[src/rtl/spi_frame_ctrl.sv]
// Deframes an SPI-style bit stream (length byte + payload) into a byte FIFO; push-to-visible latency 1 cycle.
// The consumer stalls via out_ready; when the FIFO is full with no pop, payload bytes are dropped and overflow is set.
module spi_frame_ctrl #(
  parameter int FIFO_DEPTH = 4
) (
  input  logic       clk,
  input  logic       rst_n,
  input  logic       cs_n,
  input  logic       ser_bit,
  output logic [7:0] out_data,
  output logic       out_valid,
  input  logic       out_ready,
  output logic       frame_done,
  output logic       frame_err,
  output logic       overflow,
  output logic       busy
);

  localparam int AW = $clog2(FIFO_DEPTH);

  typedef enum logic [1:0] {S_IDLE, S_LEN, S_DATA, S_DONE} state_t;

  state_t         state, state_nxt;
  logic [7:0]     shreg;
  logic [7:0]     shreg_nxt;
  logic [2:0]     bit_cnt;
  logic [7:0]     rem, rem_nxt;
  logic           capture, byte_done;
  logic           push, pop, full, push_ok, ovf_set;
  logic           done_nxt, err_nxt;

  logic [7:0]     mem [FIFO_DEPTH];
  logic [AW-1:0]  wr_ptr, rd_ptr, rd_ptr_p1;
  logic [AW:0]    count;

  assign capture   = !cs_n && (state != S_DONE);
  assign shreg_nxt = {shreg[6:0], ser_bit};
  assign byte_done = capture && (bit_cnt == 3'd7);

  always_comb begin
    state_nxt = state;
    rem_nxt   = rem;
    push      = 1'b0;
    err_nxt   = 1'b0;
    case (state)
      S_IDLE: if (!cs_n) state_nxt = S_LEN;
      S_LEN: begin
        if (cs_n) begin
          state_nxt = S_IDLE;
          err_nxt   = 1'b1;
        end else if (byte_done) begin
          rem_nxt   = shreg_nxt;
          state_nxt = (shreg_nxt == 8'd0) ? S_DONE : S_DATA;
        end
      end
      S_DATA: begin
        if (cs_n) begin
          state_nxt = S_IDLE;
          err_nxt   = 1'b1;
        end else if (byte_done) begin
          // L counts dropped bytes too, so the frame boundary never depends on FIFO space
          push    = 1'b1;
          rem_nxt = rem - 8'd1;
          if (rem == 8'd1) state_nxt = S_DONE;
        end
      end
      S_DONE: if (cs_n) state_nxt = S_IDLE;
      default: state_nxt = S_IDLE;
    endcase
    done_nxt = (state_nxt == S_DONE) && (state != S_DONE);
  end

  always_ff @(posedge clk) begin
    if (!rst_n) begin
      state      <= S_IDLE;
      shreg      <= 8'd0;
      bit_cnt    <= 3'd0;
      rem        <= 8'd0;
      frame_done <= 1'b0;
      frame_err  <= 1'b0;
      overflow   <= 1'b0;
    end else begin
      state      <= state_nxt;
      rem        <= rem_nxt;
      frame_done <= done_nxt;
      frame_err  <= err_nxt;
      if (ovf_set) overflow <= 1'b1;
      if (cs_n) begin
        shreg   <= 8'd0;
        bit_cnt <= 3'd0;
      end else if (capture) begin
        shreg   <= shreg_nxt;
        bit_cnt <= bit_cnt + 3'd1;
      end
    end
  end

  assign busy      = (state != S_IDLE);
  assign out_valid = (count != '0);
  assign full      = (count == (AW+1)'(FIFO_DEPTH));
  assign pop       = out_valid && out_ready;
  assign push_ok   = push && (!full || pop);
  assign ovf_set   = push && full && !pop;
  assign rd_ptr_p1 = rd_ptr + AW'(1);

  always_ff @(posedge clk) begin
    if (rst_n && push_ok) mem[wr_ptr] <= shreg_nxt;
  end

  // out_data is a registered copy of the head so it keeps its last value once the FIFO drains
  always_ff @(posedge clk) begin
    if (!rst_n) begin
      wr_ptr   <= '0;
      rd_ptr   <= '0;
      count    <= '0;
      out_data <= 8'd0;
    end else begin
      if (push_ok) wr_ptr <= wr_ptr + AW'(1);
      if (pop)     rd_ptr <= rd_ptr_p1;
      count <= count + (AW+1)'(push_ok) - (AW+1)'(pop);
      if (pop) begin
        if (count >= (AW+1)'(2)) out_data <= mem[rd_ptr_p1];
        else if (push_ok)        out_data <= shreg_nxt;
      end else if (push_ok && (count == '0)) begin
        out_data <= shreg_nxt;
      end
    end
  end

endmodule

[config.mk]
export PLATFORM = ihp-sg13g2
export DESIGN_NAME = spi_frame_ctrl
export DESIGN_NICKNAME = d
export VERILOG_FILES = /design/src/rtl/spi_frame_ctrl.sv
export SDC_FILE = /design/constraint.sdc
export NUM_CORES = 1
export LEC_CHECK = 0
export BUFFER_PORTS_ARGS = -buffer_cell sg13g2_buf_2
export CORE_MARGIN = 35
export CORE_UTILIZATION = 48
export DETAILED_ROUTE_END_ITERATION = 7
export PLACE_DENSITY = 0.67
export SYNTH_ARGS = -nofsm -noshare
export SYNTH_HDL_FRONTEND = slang
export SYNTH_SLANG_ARGS = --single-unit
[constraint.sdc]
create_clock -name clk -period 1.85 [get_ports clk]
set_clock_uncertainty 0.05 [all_clocks]
set_input_delay 0.555 -clock clk [delete_from_list [all_inputs] [get_ports clk]]
set_output_delay 0.555 -clock clk [all_outputs]
set_load 0.01 [all_outputs]
[ihp-sg13g2_excerpts/config.mk]
# Excerpt of ihp-sg13g2/config.mk
# The design's config.mk overrides what is set with ?=.
export DONT_USE_CELLS += \
sg13g2_lgcp_1 \
sg13g2_sighold \
sg13g2_slgcp_1 \
sg13g2_dfrbp_2
export MIN_ROUTING_LAYER    ?= Metal2
export MAX_ROUTING_LAYER    ?= Metal5
[ihp-sg13g2_excerpts/tech.lef]
# Excerpt of ihp-sg13g2/lef/sg13g2_tech.lef
LAYER Metal1
  TYPE ROUTING ;
  DIRECTION HORIZONTAL ;
  PITCH 0.42 ;
  WIDTH 0.16 ;
END Metal1
LAYER Metal2
  TYPE ROUTING ;
  DIRECTION VERTICAL ;
  PITCH 0.48 ;
  WIDTH 0.20 ;
END Metal2
LAYER Metal3
  TYPE ROUTING ;
  DIRECTION HORIZONTAL ;
  PITCH 0.42 ;
  WIDTH 0.20 ;
END Metal3
LAYER Metal4
  TYPE ROUTING ;
  DIRECTION VERTICAL ;
  PITCH 0.48 ;
  WIDTH 0.20 ;
END Metal4
LAYER Metal5
  TYPE ROUTING ;
  DIRECTION HORIZONTAL ;
  PITCH 0.42 ;
  WIDTH 0.20 ;
END Metal5
# Excerpt of ihp-sg13g2/lef/sg13g2_stdcell.lef
SITE CoreSite
  CLASS CORE ;
  SIZE 0.48 BY 3.78 ;
END CoreSite
[ihp-sg13g2_excerpts/setRC.tcl]
# Excerpt of ihp-sg13g2/setRC.tcl
# kohm/um and pF/um, for estimates until the routed wires are extracted.
set_layer_rc -layer Metal2 -resistance 2.53519E-03 -capacitance 1.69121E-04
set_layer_rc -layer Metal3 -resistance 1.54329E-03 -capacitance 1.82832E-04
set_layer_rc -layer Metal4 -resistance 6.31424E-04 -capacitance 1.66454E-04
set_layer_rc -layer Metal5 -resistance 6.84051E-04 -capacitance 8.57431E-05
set_wire_rc -signal -resistance 2.07259E-03 -capacitance 1.73072E-04
set_wire_rc -clock -resistance 2.48603E-03 -capacitance 1.44812E-04
[ihp-sg13g2_excerpts/cells.lib]
/* An excerpt, not the whole library; the values are those that the flow read. Cells: for some kinds
   of gate, the type with the most instances after synthesis of the first run. It also covers part
   of the worst setup path after layout of the first run. Some of that path's arcs have their delay
   table, with only the index points near the path's slews and loads. Of an arc's conditions, only
   those that set its delay on the path are kept. Further tables are examples, with their first few
   index points only. Everything else is left out. */
/* ihp-sg13g2/lib/sg13g2_stdcell_typ_1p20V_25C.lib */
library (sg13g2_stdcell_typ_1p20V_25C) {
  delay_model : table_lookup;
  capacitive_load_unit (1,pf);
  leakage_power_unit : "1pW";
  time_unit : "1ns";
  voltage_unit : "1V";
  input_threshold_pct_fall : 50;
  input_threshold_pct_rise : 50;
  nom_temperature : 25;
  nom_voltage : 1.2;
  output_threshold_pct_fall : 50;
  output_threshold_pct_rise : 50;
  slew_lower_threshold_pct_fall : 20;
  slew_lower_threshold_pct_rise : 20;
  slew_upper_threshold_pct_fall : 80;
  slew_upper_threshold_pct_rise : 80;
  operating_conditions (sg13g2_stdcell_typ_1p20V_25C) {
    process : 1;
    temperature : 25;
    voltage : 1.2;
  }
  lu_table_template (TIMING_DELAY_7x7ds1) {
    variable_1 : input_net_transition;
    variable_2 : total_output_net_capacitance;
  }
  power_lut_template (passive_POWER_7x1ds1) {
    variable_1 : input_transition_time;
  }
  cell (sg13g2_buf_2) {
    area : 9.072;
    pin (X) {
      direction : "output";
      function : "A";
      timing () {
        related_pin : "A";
        timing_sense : positive_unate;
        timing_type : combinational;
        cell_rise (TIMING_DELAY_7x7ds1) {
          index_1 ("0.0186, 0.0966, 0.174, 0.3294");
          index_2 ("0.0468, 0.078, 0.1296");
          values ( \
            "0.126202, 0.169967, 0.241918", \
            "0.164723, 0.20844, 0.280341", \
            "0.190429, 0.234213, 0.306203", \
            "0.229717, 0.272788, 0.344359" \
          );
        }
      }
    }
    pin (A) {
      direction : "input";
      capacitance : 0.00261926;
    }
  }
  cell (sg13g2_dfrbpq_1) {
    area : 48.9888;
    cell_leakage_power : 510.516;
    pin (Q) {
      direction : "output";
      function : "IQ";
      timing () {
        related_pin : "CLK";
        timing_sense : non_unate;
        timing_type : rising_edge;
        cell_rise (TIMING_DELAY_7x7ds1) {
          index_1 ("0.0186, 0.0966");
          index_2 ("0.001, 0.0234");
          values ( \
            "0.156312, 0.221556", \
            "0.193883, 0.259702" \
          );
        }
      }
    }
    pin (CLK) {
      direction : "input";
      capacitance : 0.00276968;
      internal_power () {
        rise_power (passive_POWER_7x1ds1) {
          index_1 ("0.0186, 0.0966, 0.174");
          values ( \
            "0.0110468, 0.0106605, 0.0106869" \
          );
        }
      }
    }
    pin (D) {
      direction : "input";
      capacitance : 0.00141962;
    }
    pin (RESET_B) {
      direction : "input";
      capacitance : 0.00508666;
    }
    ff (IQ,IQN) {
      clear : "RESET_B'";
      clocked_on : "CLK";
      next_state : "D";
    }
  }
  cell (sg13g2_mux2_1) {
    area : 18.144;
    cell_leakage_power : 246.339;
    pin (X) {
      direction : "output";
      function : "(!S*A0)+(S*A1)";
      timing () {
        related_pin : "S";
        timing_sense : negative_unate;
        timing_type : combinational;
        when : "(A0 * !A1)";
        cell_fall (TIMING_DELAY_7x7ds1) {
          index_1 ("0.0966, 0.174");
          index_2 ("0.001, 0.0234, 0.039");
          values ( \
            "0.171992, 0.237997, 0.274246", \
            "0.193266, 0.259153, 0.295551" \
          );
        }
      }
    }
    pin (A0) {
      direction : "input";
      capacitance : 0.00278055;
    }
    pin (A1) {
      direction : "input";
      capacitance : 0.00288461;
    }
    pin (S) {
      direction : "input";
      capacitance : 0.00505031;
    }
  }
  cell (sg13g2_nand2_1) {
    area : 7.2576;
    cell_leakage_power : 81.2456;
    pin (Y) {
      direction : "output";
      function : "!(A*B)";
    }
    pin (A) {
      direction : "input";
      capacitance : 0.00288593;
    }
    pin (B) {
      direction : "input";
      capacitance : 0.00297812;
    }
  }
  cell (sg13g2_nand3_1) {
    area : 9.072;
    pin (Y) {
      direction : "output";
      function : "!(A*B*C)";
      timing () {
        related_pin : "B";
        timing_sense : negative_unate;
        timing_type : combinational;
        cell_fall (TIMING_DELAY_7x7ds1) {
          index_1 ("0.0186, 0.0966, 0.174, 0.3294, 0.6408");
          index_2 ("0.0234, 0.039");
          values ( \
            "0.188643, 0.281644", \
            "0.223065, 0.316535", \
            "0.254611, 0.349713", \
            "0.308527, 0.411013", \
            "0.395689, 0.514605" \
          );
        }
      }
    }
    pin (A) {
      direction : "input";
      capacitance : 0.00287977;
    }
    pin (B) {
      direction : "input";
      capacitance : 0.00300949;
    }
    pin (C) {
      direction : "input";
      capacitance : 0.00297917;
    }
  }
  cell (sg13g2_nor3_2) {
    area : 16.3296;
    pin (Y) {
      direction : "output";
      function : "!(A+B+C)";
      timing () {
        related_pin : "C";
        timing_sense : negative_unate;
        timing_type : combinational;
        cell_rise (TIMING_DELAY_7x7ds1) {
          index_1 ("0.174, 0.3294");
          index_2 ("0.001, 0.0468, 0.078");
          values ( \
            "0.0837911, 0.313448, 0.451341", \
            "0.103388, 0.372808, 0.514885" \
          );
        }
      }
    }
    pin (A) {
      direction : "input";
      capacitance : 0.00575969;
    }
    pin (B) {
      direction : "input";
      capacitance : 0.0057518;
    }
    pin (C) {
      direction : "input";
      capacitance : 0.00557185;
    }
  }
}
== The excerpt's cells in the synthesized netlist of the first run ==
Instances and area
  dfrbpq_1: count 70, area 3429.2 sq um
  mux2_1: count 35, area 635.0 sq um
  nand2_1: count 33, area 239.5 sq um
  nand3_1: count 11, area 99.8 sq um
  nor3_2: count 5, area 81.6 sq um
  buf_2: count 1, area 9.1 sq um
  other types (24): count 177, area 1825.1 sq um
  all cells: count 332, area 6319.3 sq um

== Slew, load and delay along the final worst setup path of the first run ==
With extracted wires. A load is pins plus wire; the timer also models wire resistance, so a delay can differ from the table's value at that load.
Launch
  kind: register -> register
  clock arrival at the launching flip-flop: 0.3322 ns
Arcs
  dfrbpq_1: timing arc CLK->Q, edge in and out rise->rise, wire delay to the input 0.0000 ns, slew at the input 0.0339 ns, output load 0.0220 pF, cell delay 0.2250 ns
  nand3_1: timing arc B->Y, edge in and out rise->fall, wire delay to the input 0.0000 ns, slew at the input 0.0964 ns, output load 0.0245 pF, cell delay 0.2294 ns
  nor3_2: timing arc C->Y, edge in and out fall->rise, wire delay to the input 0.0004 ns, slew at the input 0.2186 ns, output load 0.0240 pF, cell delay 0.2100 ns
  nand3_1: timing arc B->Y, edge in and out rise->fall, wire delay to the input 0.0005 ns, slew at the input 0.2003 ns, output load 0.0250 pF, cell delay 0.2736 ns
  nor3_2: timing arc C->Y, edge in and out fall->rise, wire delay to the input 0.0003 ns, slew at the input 0.2330 ns, output load 0.0071 pF, cell delay 0.1238 ns
  buf_2: timing arc A->X, edge in and out rise->rise, wire delay to the input 0.0001 ns, slew at the input 0.1090 ns, output load 0.0545 pF, cell delay 0.1790 ns
  mux2_1: timing arc S->X, edge in and out rise->fall, wire delay to the input 0.0011 ns, slew at the input 0.1179 ns, output load 0.0051 pF, cell delay 0.1900 ns
At the end point
  arrival: 1.7656 ns
  required time: 2.0118 ns
  slack: 0.2462 ns

==> metrics, run 1 <==
Floorplan Core Area=0.0125 mm^2; worst setup margin=0.246 ns; Clock Pin Slew Worst Setup and Hold Paths=0.03 ns; Placement Setup Slack=0.0905 ns; flip-flop and latch count after synthesis=70; worst hold path depth=2; r2r endpoint=mem[1][5]; final net count=443; routability congestion estimate from global placement=0.486; max-fanout violation count=1; fraction of final layout cells sized beyond drive strength 1=0.103; data arrival time of the critical path=1.77 ns; main area contributors after synthesis=sg13g2_dfrbpq_1 54%, sg13g2_mux2_1 10%, sg13g2_mux4_1 4.8%, sg13g2_nand2_1 3.8%, sg13g2_o21ai_1 3.7%; Overflow after GRT=0; Worst VDD drop=0.00376 V; synthesized cell area=0.00632 mm^2; Max-cap violations=0; number of gates resized after cts=0; routed wire length=10.1 mm; number of placement rows=29; upper clock frequency limit=0.624 GHz; clock period minus final worst setup slack=1.60 ns; most numerous cell in the Yosys netlist=sg13g2_dfrbpq_1; global-route wire length before repair=16.5 mm; Unique masters post-synth=30; leakage power summed over all cells=356 nW; H-tree levels=4; CTS tree=done; setup TNS=0 ns; routed wirelength normalized by instance count=22.7 um; endpoint of the worst hold-timing path=overflow; CP required=2.01 ns; gate count of the mapped netlist=332; r2r startpoint=bit_cnt[0]; area share of the largest cell type after synthesis=0.543; startpoint types=flop; cell type with the largest total area after synthesis=sg13g2_dfrbpq_1; type of the most critical hold path=reg -> reg; TritonCTS buffer count=17; portion of the post-synthesis area used by sequential elements=0.543; number of antenna cells inserted=0; violation count after the first detailed-route iteration=156; GRT Util Overall=0.0424; outcome=complete, but fails checks; power density of the placed cells=431 mW/mm^2; root buffer cell=sg13g2_buf_4; count of boundary I/O pins=18; drc violations=0; number of tap cells added at floorplan=0; via count of the first global-routing pass=2619; total of buffers placed on input and output ports=17; number of iterations in the first detailed-routing pass=4; final clock period utilization by the worst path=0.867; Rel. slew slack=0.844; Fin. Hold Viols=0; Reg2Reg Setup Slack=0.25 ns; routed via count=2509; number of max-slew violations in the final report=0; Clock Latency Late Sink=0.33 ns; per-cell via count in the routed design=5.63; total of warnings raised by yosys=1; synth cell count leaders=70 x sg13g2_dfrbpq_1, 35 x sg13g2_mux2_1, 33 x sg13g2_nand2_1, 26 x sg13g2_o21ai_1, 25 x sg13g2_nor2_1; maximum fanout along the worst path=8; buffer count from post-CTS setup fixing=0; post-synthesis average cell area=19.0 um^2; violated checks=max-fanout violations; most used flip-flop cell after synthesis=sg13g2_dfrbpq_1; final setup violating endpoints=0; hold path startpoint=overflow; die extent in x=185 um; count of hold-fix buffers inserted at cts=0; Post-DRT Antenna Nets=0; RSZ-0062 raised after global routing=no; Clock Path Buffers=2; initial antenna violation count=0; crit path capture type=flop; slew at the pin with the worst max-slew slack=0.390 ns; CTS Sinks=70; maximum number of pins on one net before global-route repair=17; die area=0.0341 mm^2; area of all placed cells without fillers=0.00743 mm^2; Chip Height=185 um; area post-placement=0.00698 mm^2; critical path class=reg -> reg; worst reg-to-reg path cell count=6; Syn-to-layout area delta=17.6%; starting density of the core=0.505; final HPWL from detailed placement=7.51 mm
report_power, final:
| part | switching (W) | internal [W] |
|---|---|---|
| clock | 0.000418 | 0.000667 |
| combinational | 0.0000404 | 0.0000172 |
| sequential | 0.00000407 | 0.00205 |
| total | 0.000463 | 0.00274 |
worst max-delay path, cell delays in order, from the launching register on:
cell and delay [ns]:
sg13g2_dfrbpq_1 0.23, sg13g2_nand3_1 0.23, sg13g2_nor3_2 0.21, sg13g2_nand3_1 0.27, sg13g2_nor3_2 0.12, sg13g2_buf_2 0.18, sg13g2_mux2_1 0.19
routing by layer:
| layer | wire, um | part of all wire | up-vias | GRT usage |
|---|---|---|---|---|
| Metal5 | 0 | 0 | - | 0 |
| Metal4 | 160 | 0.016 | 0 | 0.00116 |
| Metal3 | 4550 | 0.45 | 28 | 0.0695 |
| Metal2 | 5400 | 0.53 | 1114 | 0.102 |
| Metal1 | - | - | 1367 | - |
worst max-delay path by stage:
stage,start,end,cells past startpoint
floorplan,cs_n,mem[1][0],4
global placement,cs_n,mem[3][3],6
detailed placement,cs_n,mem[1][6],6
CTS,bit_cnt[0],mem[1][5],6
global route,bit_cnt[0],mem[3][1],6
finish,bit_cnt[0],mem[1][5],6
state kept, by name, indices dropped and copies added, names as in the netlist:
name        cells
shreg           7
state           2
frame_err       1
mem            32
frame_done      1
bit_cnt         3
rem             8
out_data        8
count           3
rd_ptr          2
overflow        1
wr_ptr          2
through the flow:
step,instances,utilization,hold WS [ns],total power [W]
finish,446,0.593,0.230,0.00320
CTS,446,0.593,0.236,0.00322
global placement,419,0.558,0.222,0.00214
floorplan,401,-,0.225,0.00212
global route,446,0.593,0.249,0.00329
detailed placement,419,0.558,0.227,0.00214
cell type report:
class / instances / area, um^2
clock buffer: 17 / 392
clock inverter: 10 / 54.4
timing repair buffer: 44 / 361
tie: 70 / 508
fill: 647 / 5090
inverter: 11 / 59.9
sequential: 70 / 3430
multi-input combinational: 224 / 2630
cells by family (layout without fill, tap and decap cells):
family / after synthesis / count (layout) / synth area share
compound gates: 56 / 56 / 0.0844
flops: 70 / 70 / 0.543
simple gates: 117 / 117 / 0.164
other cells: 1 / 70 / 0.00115
buf+inv: 37 / 82 / 0.0408
xor+xnor: 8 / 8 / 0.0184
mux: 43 / 43 / 0.149
cell usage in the layout (no fill, tap or decap), types with 4 or more instances in the layout:
cell type         n
sg13g2_o21ai_1   26
sg13g2_and2_1     6
sg13g2_nor3_2     5
sg13g2_inv_1     21
sg13g2_mux2_1    35
sg13g2_nor2_1    25
sg13g2_nor2b_1   10
sg13g2_buf_2     23
sg13g2_nor4_1     5
sg13g2_buf_8     16
sg13g2_a22oi_1    6
sg13g2_mux4_1     8
sg13g2_xor2_1     4
sg13g2_nand3_1   11
sg13g2_xnor2_1    4
sg13g2_tiehi     70
sg13g2_nor3_1     6
sg13g2_buf_1     21
sg13g2_a21oi_1   21
sg13g2_dfrbpq_1  70
sg13g2_nand2_1   33
(Power assumes the default switching activity.)
==> run 2: changes to the inputs <==
- CTS_BUF_LIST: default -> sg13g2_buf_4
- MAX_ROUTING_LAYER: default -> Metal4
==> run 2 against run 1 <==
The run still ends with max-fanout violations unresolved. Global-route usage increased by 1.6 points. Worst hold slack improved by 0.0022 ns. Utilization decreased by 1.2 points. Combinational power about the same. Sequential cell count unchanged. Non-clock buffer count unchanged. Maximum frequency decreased by 0.69%. Design area decreased by 2.0%. Clock power decreased by 36%. Critical path type unchanged. Critical endpoint is now mem[1][6]. Highest routed layer unchanged.
==> metrics, run 2 (synthesis gave the netlist of run 1 again) <==
RSZ-0062 raised after global routing=no; top library cells by usage in the layout, fill and taps aside=70 x sg13g2_dfrbpq_1, 70 x sg13g2_tiehi, 35 x sg13g2_mux2_1; power density of the placed cells=386 mW/mm^2; max-fanout violation count=1; Fillers=651; final setup violating endpoints=0; H-tree levels=4; Syn-to-layout area delta=15.3%; final clock period utilization by the worst path=0.873; Metal3 routing resource usage after global routing=0.0691; count of hold-fix buffers inserted at cts=0; crit path capture type=flop; Overflow after GRT=0; number of max-slew violations in the final report=0; final HPWL from detailed placement=7.51 mm; data arrival time of the critical path=1.73 ns; fraction of final layout cells sized beyond drive strength 1=0.103; Post-DRT Antenna Nets=0; number of antenna cells inserted=0; clock network fraction of design power=0.250; total of buffers placed on input and output ports=17; maximum number of pins on one net before global-route repair=17; maximum fanout along the worst path=8; CTS tree=done; GRT Metal4 Usage=0; routed wire length=10.0 mm; Clock Path Buffers=2; family of cells with the greatest summed delay on the critical path=simple AND/OR/NAND/NOR gates; Most Used Layer, Global Route=Metal2; Max-cap violations=0; series of cell instances along the critical path=nand3_1 > nor3_2 > nand3_1 > nor3_2 > buf_2 > mux2_1; GRT Util Overall=0.0582; Floorplan Core Area=0.0125 mm^2; die extent in x=185 um; number of placement rows=29; register containing the most flip-flops in the final layout=mem; startpoint types=flop; CP required=1.96 ns; Cell Int Power=0.00242 W; Rel. slew slack=0.843; Fin. Hold Viols=0; routed wirelength normalized by instance count=22.5 um; violated checks=max-fanout violations; routed via count=2510; via count of the first global-routing pass=2625; type of the most critical hold path=reg -> reg; root buffer cell=sg13g2_buf_4; CTS Sinks=70; die area=0.0341 mm^2; setup TNS=0 ns; routability congestion estimate from global placement=0.600; Chip Height=185 um; net switching power=0.000397 W; CP peak stage delay=0.27 ns; slowest stage cell, crit path=sg13g2_nand3_1; critical path class=reg -> reg; TritonCTS buffer count=17; drc violations=0; Metal2 usage=0.103; leakage power summed over all cells=361 nW; Regs by FF count=mem x32, out_data x8, rem x8; per-cell via count in the routed design=5.63; number of tap cells added at floorplan=0; switching share of power=0.141; count of boundary I/O pins=18; crit path buf inv count=1; relative contribution of combinational cells to total power=0.020; Worst VDD drop=0.00305 V; clock period minus final worst setup slack=1.62 ns; final net count=443; global-route wire length before repair=16.4 mm; outcome=complete, but fails checks; buffer count from post-CTS setup fixing=0; number of gates resized after cts=0; Min Hold Slack=0.232 ns; proportion of power drawn by flip-flops and latches=0.730; violation count after the first detailed-route iteration=165; initial antenna violation count=0; Clock Latency Late Sink=0.28 ns; starting density of the core=0.505; number of iterations in the first detailed-routing pass=4; upper clock frequency limit=0.619 GHz; slew at the pin with the worst max-slew slack=0.394 ns; max reg flops=32; Clock Pin Slew Worst Setup and Hold Paths=0.04 ns
[run 2: cell types whose count changed in the layout (fill, tap and decap cells not counted)]
cell	before	now
sg13g2_buf_4	1	17
sg13g2_buf_8	16	0
[run 2: final timing paths]
| kind | start | to | slack [ns] | depth (start not counted) |
|---|---|---|---|---|
| worst max register to register | bit_cnt[0] | mem[1][6] | 0.23 | 6 |
| worst min-delay path | overflow | overflow | 0.23 | 2 |
| worst max-delay path | bit_cnt[0] | mem[1][6] | 0.23 | 6 |
| worst min register to register | overflow | overflow | 0.23 | 2 |
[run 2: per-layer routing]
layer | routed length (um) | part of all wire | up-vias
Metal1 | - | - | 1368
Metal5 | 0 | 0 | -
Metal4 | 113 | 0.011 | 0
Metal2 | 5360 | 0.53 | 1109
Metal3 | 4550 | 0.45 | 33
[run 2: power by group through the flow]
stage	clock network, W	logic [W]	registers [W]
floorplan	0	0.0000436	0.00208
global placement	0	0.0000550	0.00208
detailed placement	0	0.0000554	0.00208
CTS	0.000725	0.0000556	0.00205
global route	0.000782	0.0000664	0.00205
finish	0.000703	0.0000573	0.00205
[run 2: layout make-up]
type | instances | area (um^2) | area share
clock buffers | 17 | 247 | 0.0339
clock inverters | 10 | 54.4 | 0.00747
inverters | 11 | 59.9 | 0.00822
multi-input cells | 224 | 2630 | 0.360
flip-flops and latches | 70 | 3430 | 0.471
tie cells | 70 | 508 | 0.0697
repair buffers | 44 | 361 | 0.0496
[run 2: through the flow]
step	cell area, um^2	utilization	cells	setup WS [ns]	total power [W]
floorplan	6820	-	401	0.288	0.00212
global placement	6980	0.558	419	0.122	0.00214
detailed placement	6980	0.558	419	0.0905	0.00214
CTS	7280	0.582	446	0.232	0.00283
global route	7280	0.582	446	0.0670	0.00290
finish	7280	0.582	446	0.235	0.00282
[run 2: worst min-delay path, delay by kind of cell, from the launching register on]
kind | cells | cell delay, ns
flip-flops | 1 | 0.18
AO/OA/AOI/OAI | 1 | 0.04
AND/OR/NAND/NOR | 1 | 0.03
==> run 3: changes to the inputs <==
- CELL_PAD_IN_SITES_DETAIL_PLACEMENT: default -> 2
- CELL_PAD_IN_SITES_GLOBAL_PLACEMENT: default -> 2
- CORE_UTILIZATION: 48 -> 44
- PLACE_DENSITY: 0.67 -> default
- PLACE_DENSITY_LB_ADDON: default -> 0.1
==> run 3 against run 2 <==
The run still ends with max-fanout violations unresolved. Highest routed layer unchanged. Critical endpoint is now mem[1][7]. Non-clock buffer count increased by 3. Count of clock-buffer cells in the layout unchanged. Design area up 0.27%. Maximum frequency up 0.58%. Combinational power increased by 5.2%. Sequential cell count stayed put. Clock power up 3%. Die area is 5.6% higher. Worst hold slack improved by 0.0028 ns. Sequential power is essentially flat. Critical path depth unchanged.
==> metrics, run 3 (synthesis gave the netlist of run 1 again) <==
number of gates resized after cts=0; routed wire length=12.0 mm; count of hold-fix buffers inserted at cts=0; startpoint types=flop; violated checks=max-fanout violations; Cell Int Power=0.00242 W; Syn-to-layout area delta=15.6%; setup TNS=0 ns; CTS Sinks=70; H-tree levels=4; number of tap cells added at floorplan=0; power density of the placed cells=388 mW/mm^2; Worst VDD drop=0.00545 V; Post-DRT Antenna Nets=0; final clock period utilization by the worst path=0.868; number of max-slew violations in the final report=0; r2r startpoint=bit_cnt[0]; worst reg-to-reg path cell count=6; crit path capture type=flop; GRT Util Overall=0.0651; Rel. slew slack=0.853; buffer count from post-CTS setup fixing=0; Clock Pin Slew Worst Setup and Hold Paths=0.05 ns; worst hold path depth=2; CP required=1.97 ns; starting density of the core=0.466; CTS tree=done; type of the most critical hold path=reg -> reg; Chip Height=190 um; routability congestion estimate from global placement=0.587; violation count after the first detailed-route iteration=115; slew at the pin with the worst max-slew slack=0.368 ns; maximum fanout along the worst path=8; global-route wire length before repair=19.6 mm; net switching power=0.000418 W; max-fanout violation count=1; initial antenna violation count=0; number of placement rows=30; proportion of power drawn by flip-flops and latches=0.724; critical path class=reg -> reg; hold path startpoint=out_data[6]; max reg flops=32; number of iterations in the first detailed-routing pass=4; relative contribution of combinational cells to total power=0.021; routed wirelength normalized by instance count=26.7 um; Floorplan Core Area=0.0136 mm^2; Max-cap violations=0; final net count=446; data arrival time of the critical path=1.73 ns; die area=0.0360 mm^2; fraction of final layout cells sized beyond drive strength 1=0.100; routed via count=2538; Reg2Reg Setup Slack=0.24 ns; outcome=complete, but fails checks; final HPWL from detailed placement=9.02 mm; drc violations=0; via count of the first global-routing pass=2926; root buffer cell=sg13g2_buf_4; Clock Path Buffers=2; maximum number of pins on one net before global-route repair=17; leakage power summed over all cells=411 nW; r2r endpoint=mem[1][7]; endpoint of the worst hold-timing path=out_data[6]; clock network fraction of design power=0.254; per-cell via count in the routed design=5.65; Fin. Hold Viols=0; Regs by FF count=mem x32, out_data x8, rem x8; final setup violating endpoints=0; register containing the most flip-flops in the final layout=mem; number of antenna cells inserted=0; top library cells by usage in the layout, fill and taps aside=70 x sg13g2_dfrbpq_1, 70 x sg13g2_tiehi, 35 x sg13g2_mux2_1; die extent in x=190 um; total of buffers placed on input and output ports=17; Fillers=818; TritonCTS buffer count=17; clock period minus final worst setup slack=1.61 ns; count of boundary I/O pins=18; switching share of power=0.147; Min Hold Slack=0.235 ns; Overflow after GRT=0; Clock Latency Late Sink=0.29 ns; upper clock frequency limit=0.623 GHz; RSZ-0062 raised after global routing=no
[run 3: changes by cell type in the layout (fill, tap and decap cells not counted), sizes merged]
cell and change:
buf +3
[run 3: worst max-delay path, cell delays in order (launching register included)]
cell and delay, ns:
sg13g2_dfrbpq_1 0.24, sg13g2_nand3_1 0.24, sg13g2_nor3_2 0.15, sg13g2_nand3_1 0.27, sg13g2_nor3_2 0.14, sg13g2_buf_2 0.20
sg13g2_mux2_1 0.19
[run 3: stage by stage]
stage | cells | total power [W] | utilization | area (um^2) | setup slack [ns]
CTS | 449 | 0.00286 | 0.539 | 7300 | 0.239
floorplan | 401 | 0.00212 | - | 6820 | 0.288
global placement | 422 | 0.00214 | 0.517 | 7000 | 0.173
detailed placement | 422 | 0.00214 | 0.517 | 7000 | 0.118
finish | 449 | 0.00284 | 0.539 | 7300 | 0.244
global route | 449 | 0.00293 | 0.539 | 7300 | 0.105
[run 3: final cells by class]
type                    instances  area [um^2]  share of cell area
inverters                      11         59.9             0.00820
tie cells                      70          508              0.0695
multi-input cells             224         2630               0.359
flip-flops and latches         70         3430               0.469
clock inverters                10         54.4             0.00745
repair buffers                 47          381              0.0522
clock buffers                  17          247              0.0338
[run 3: routing by layer]
layer	routed length [um]	up-vias	global-route usage
Metal5	0	-	-
Metal4	41	0	0
Metal3	5090	8	0.0728
Metal2	6860	1155	0.120
Metal1	-	1375	-
[run 3: power groups by stage]
stage / Combinational (W) / Sequential [W] / Clock, W
floorplan: 0.0000436 / 0.00208 / 0
global placement: 0.0000562 / 0.00208 / 0
detailed placement: 0.0000574 / 0.00208 / 0
CTS: 0.0000577 / 0.00205 / 0.000745
global route: 0.0000698 / 0.00205 / 0.000810
finish: 0.0000603 / 0.00205 / 0.000722
[run 3: worst max path at each step]
stage	from	slack [ns]	to	cells after the start
after detailed placement	cs_n	0.12	mem[1][7]	6
final	bit_cnt[0]	0.24	mem[1][7]	6
after floorplan	cs_n	0.29	mem[1][0]	4
after CTS	bit_cnt[0]	0.24	mem[1][7]	6
after global placement	cs_n	0.17	mem[1][5]	6
after global routing	bit_cnt[0]	0.11	mem[1][7]	6
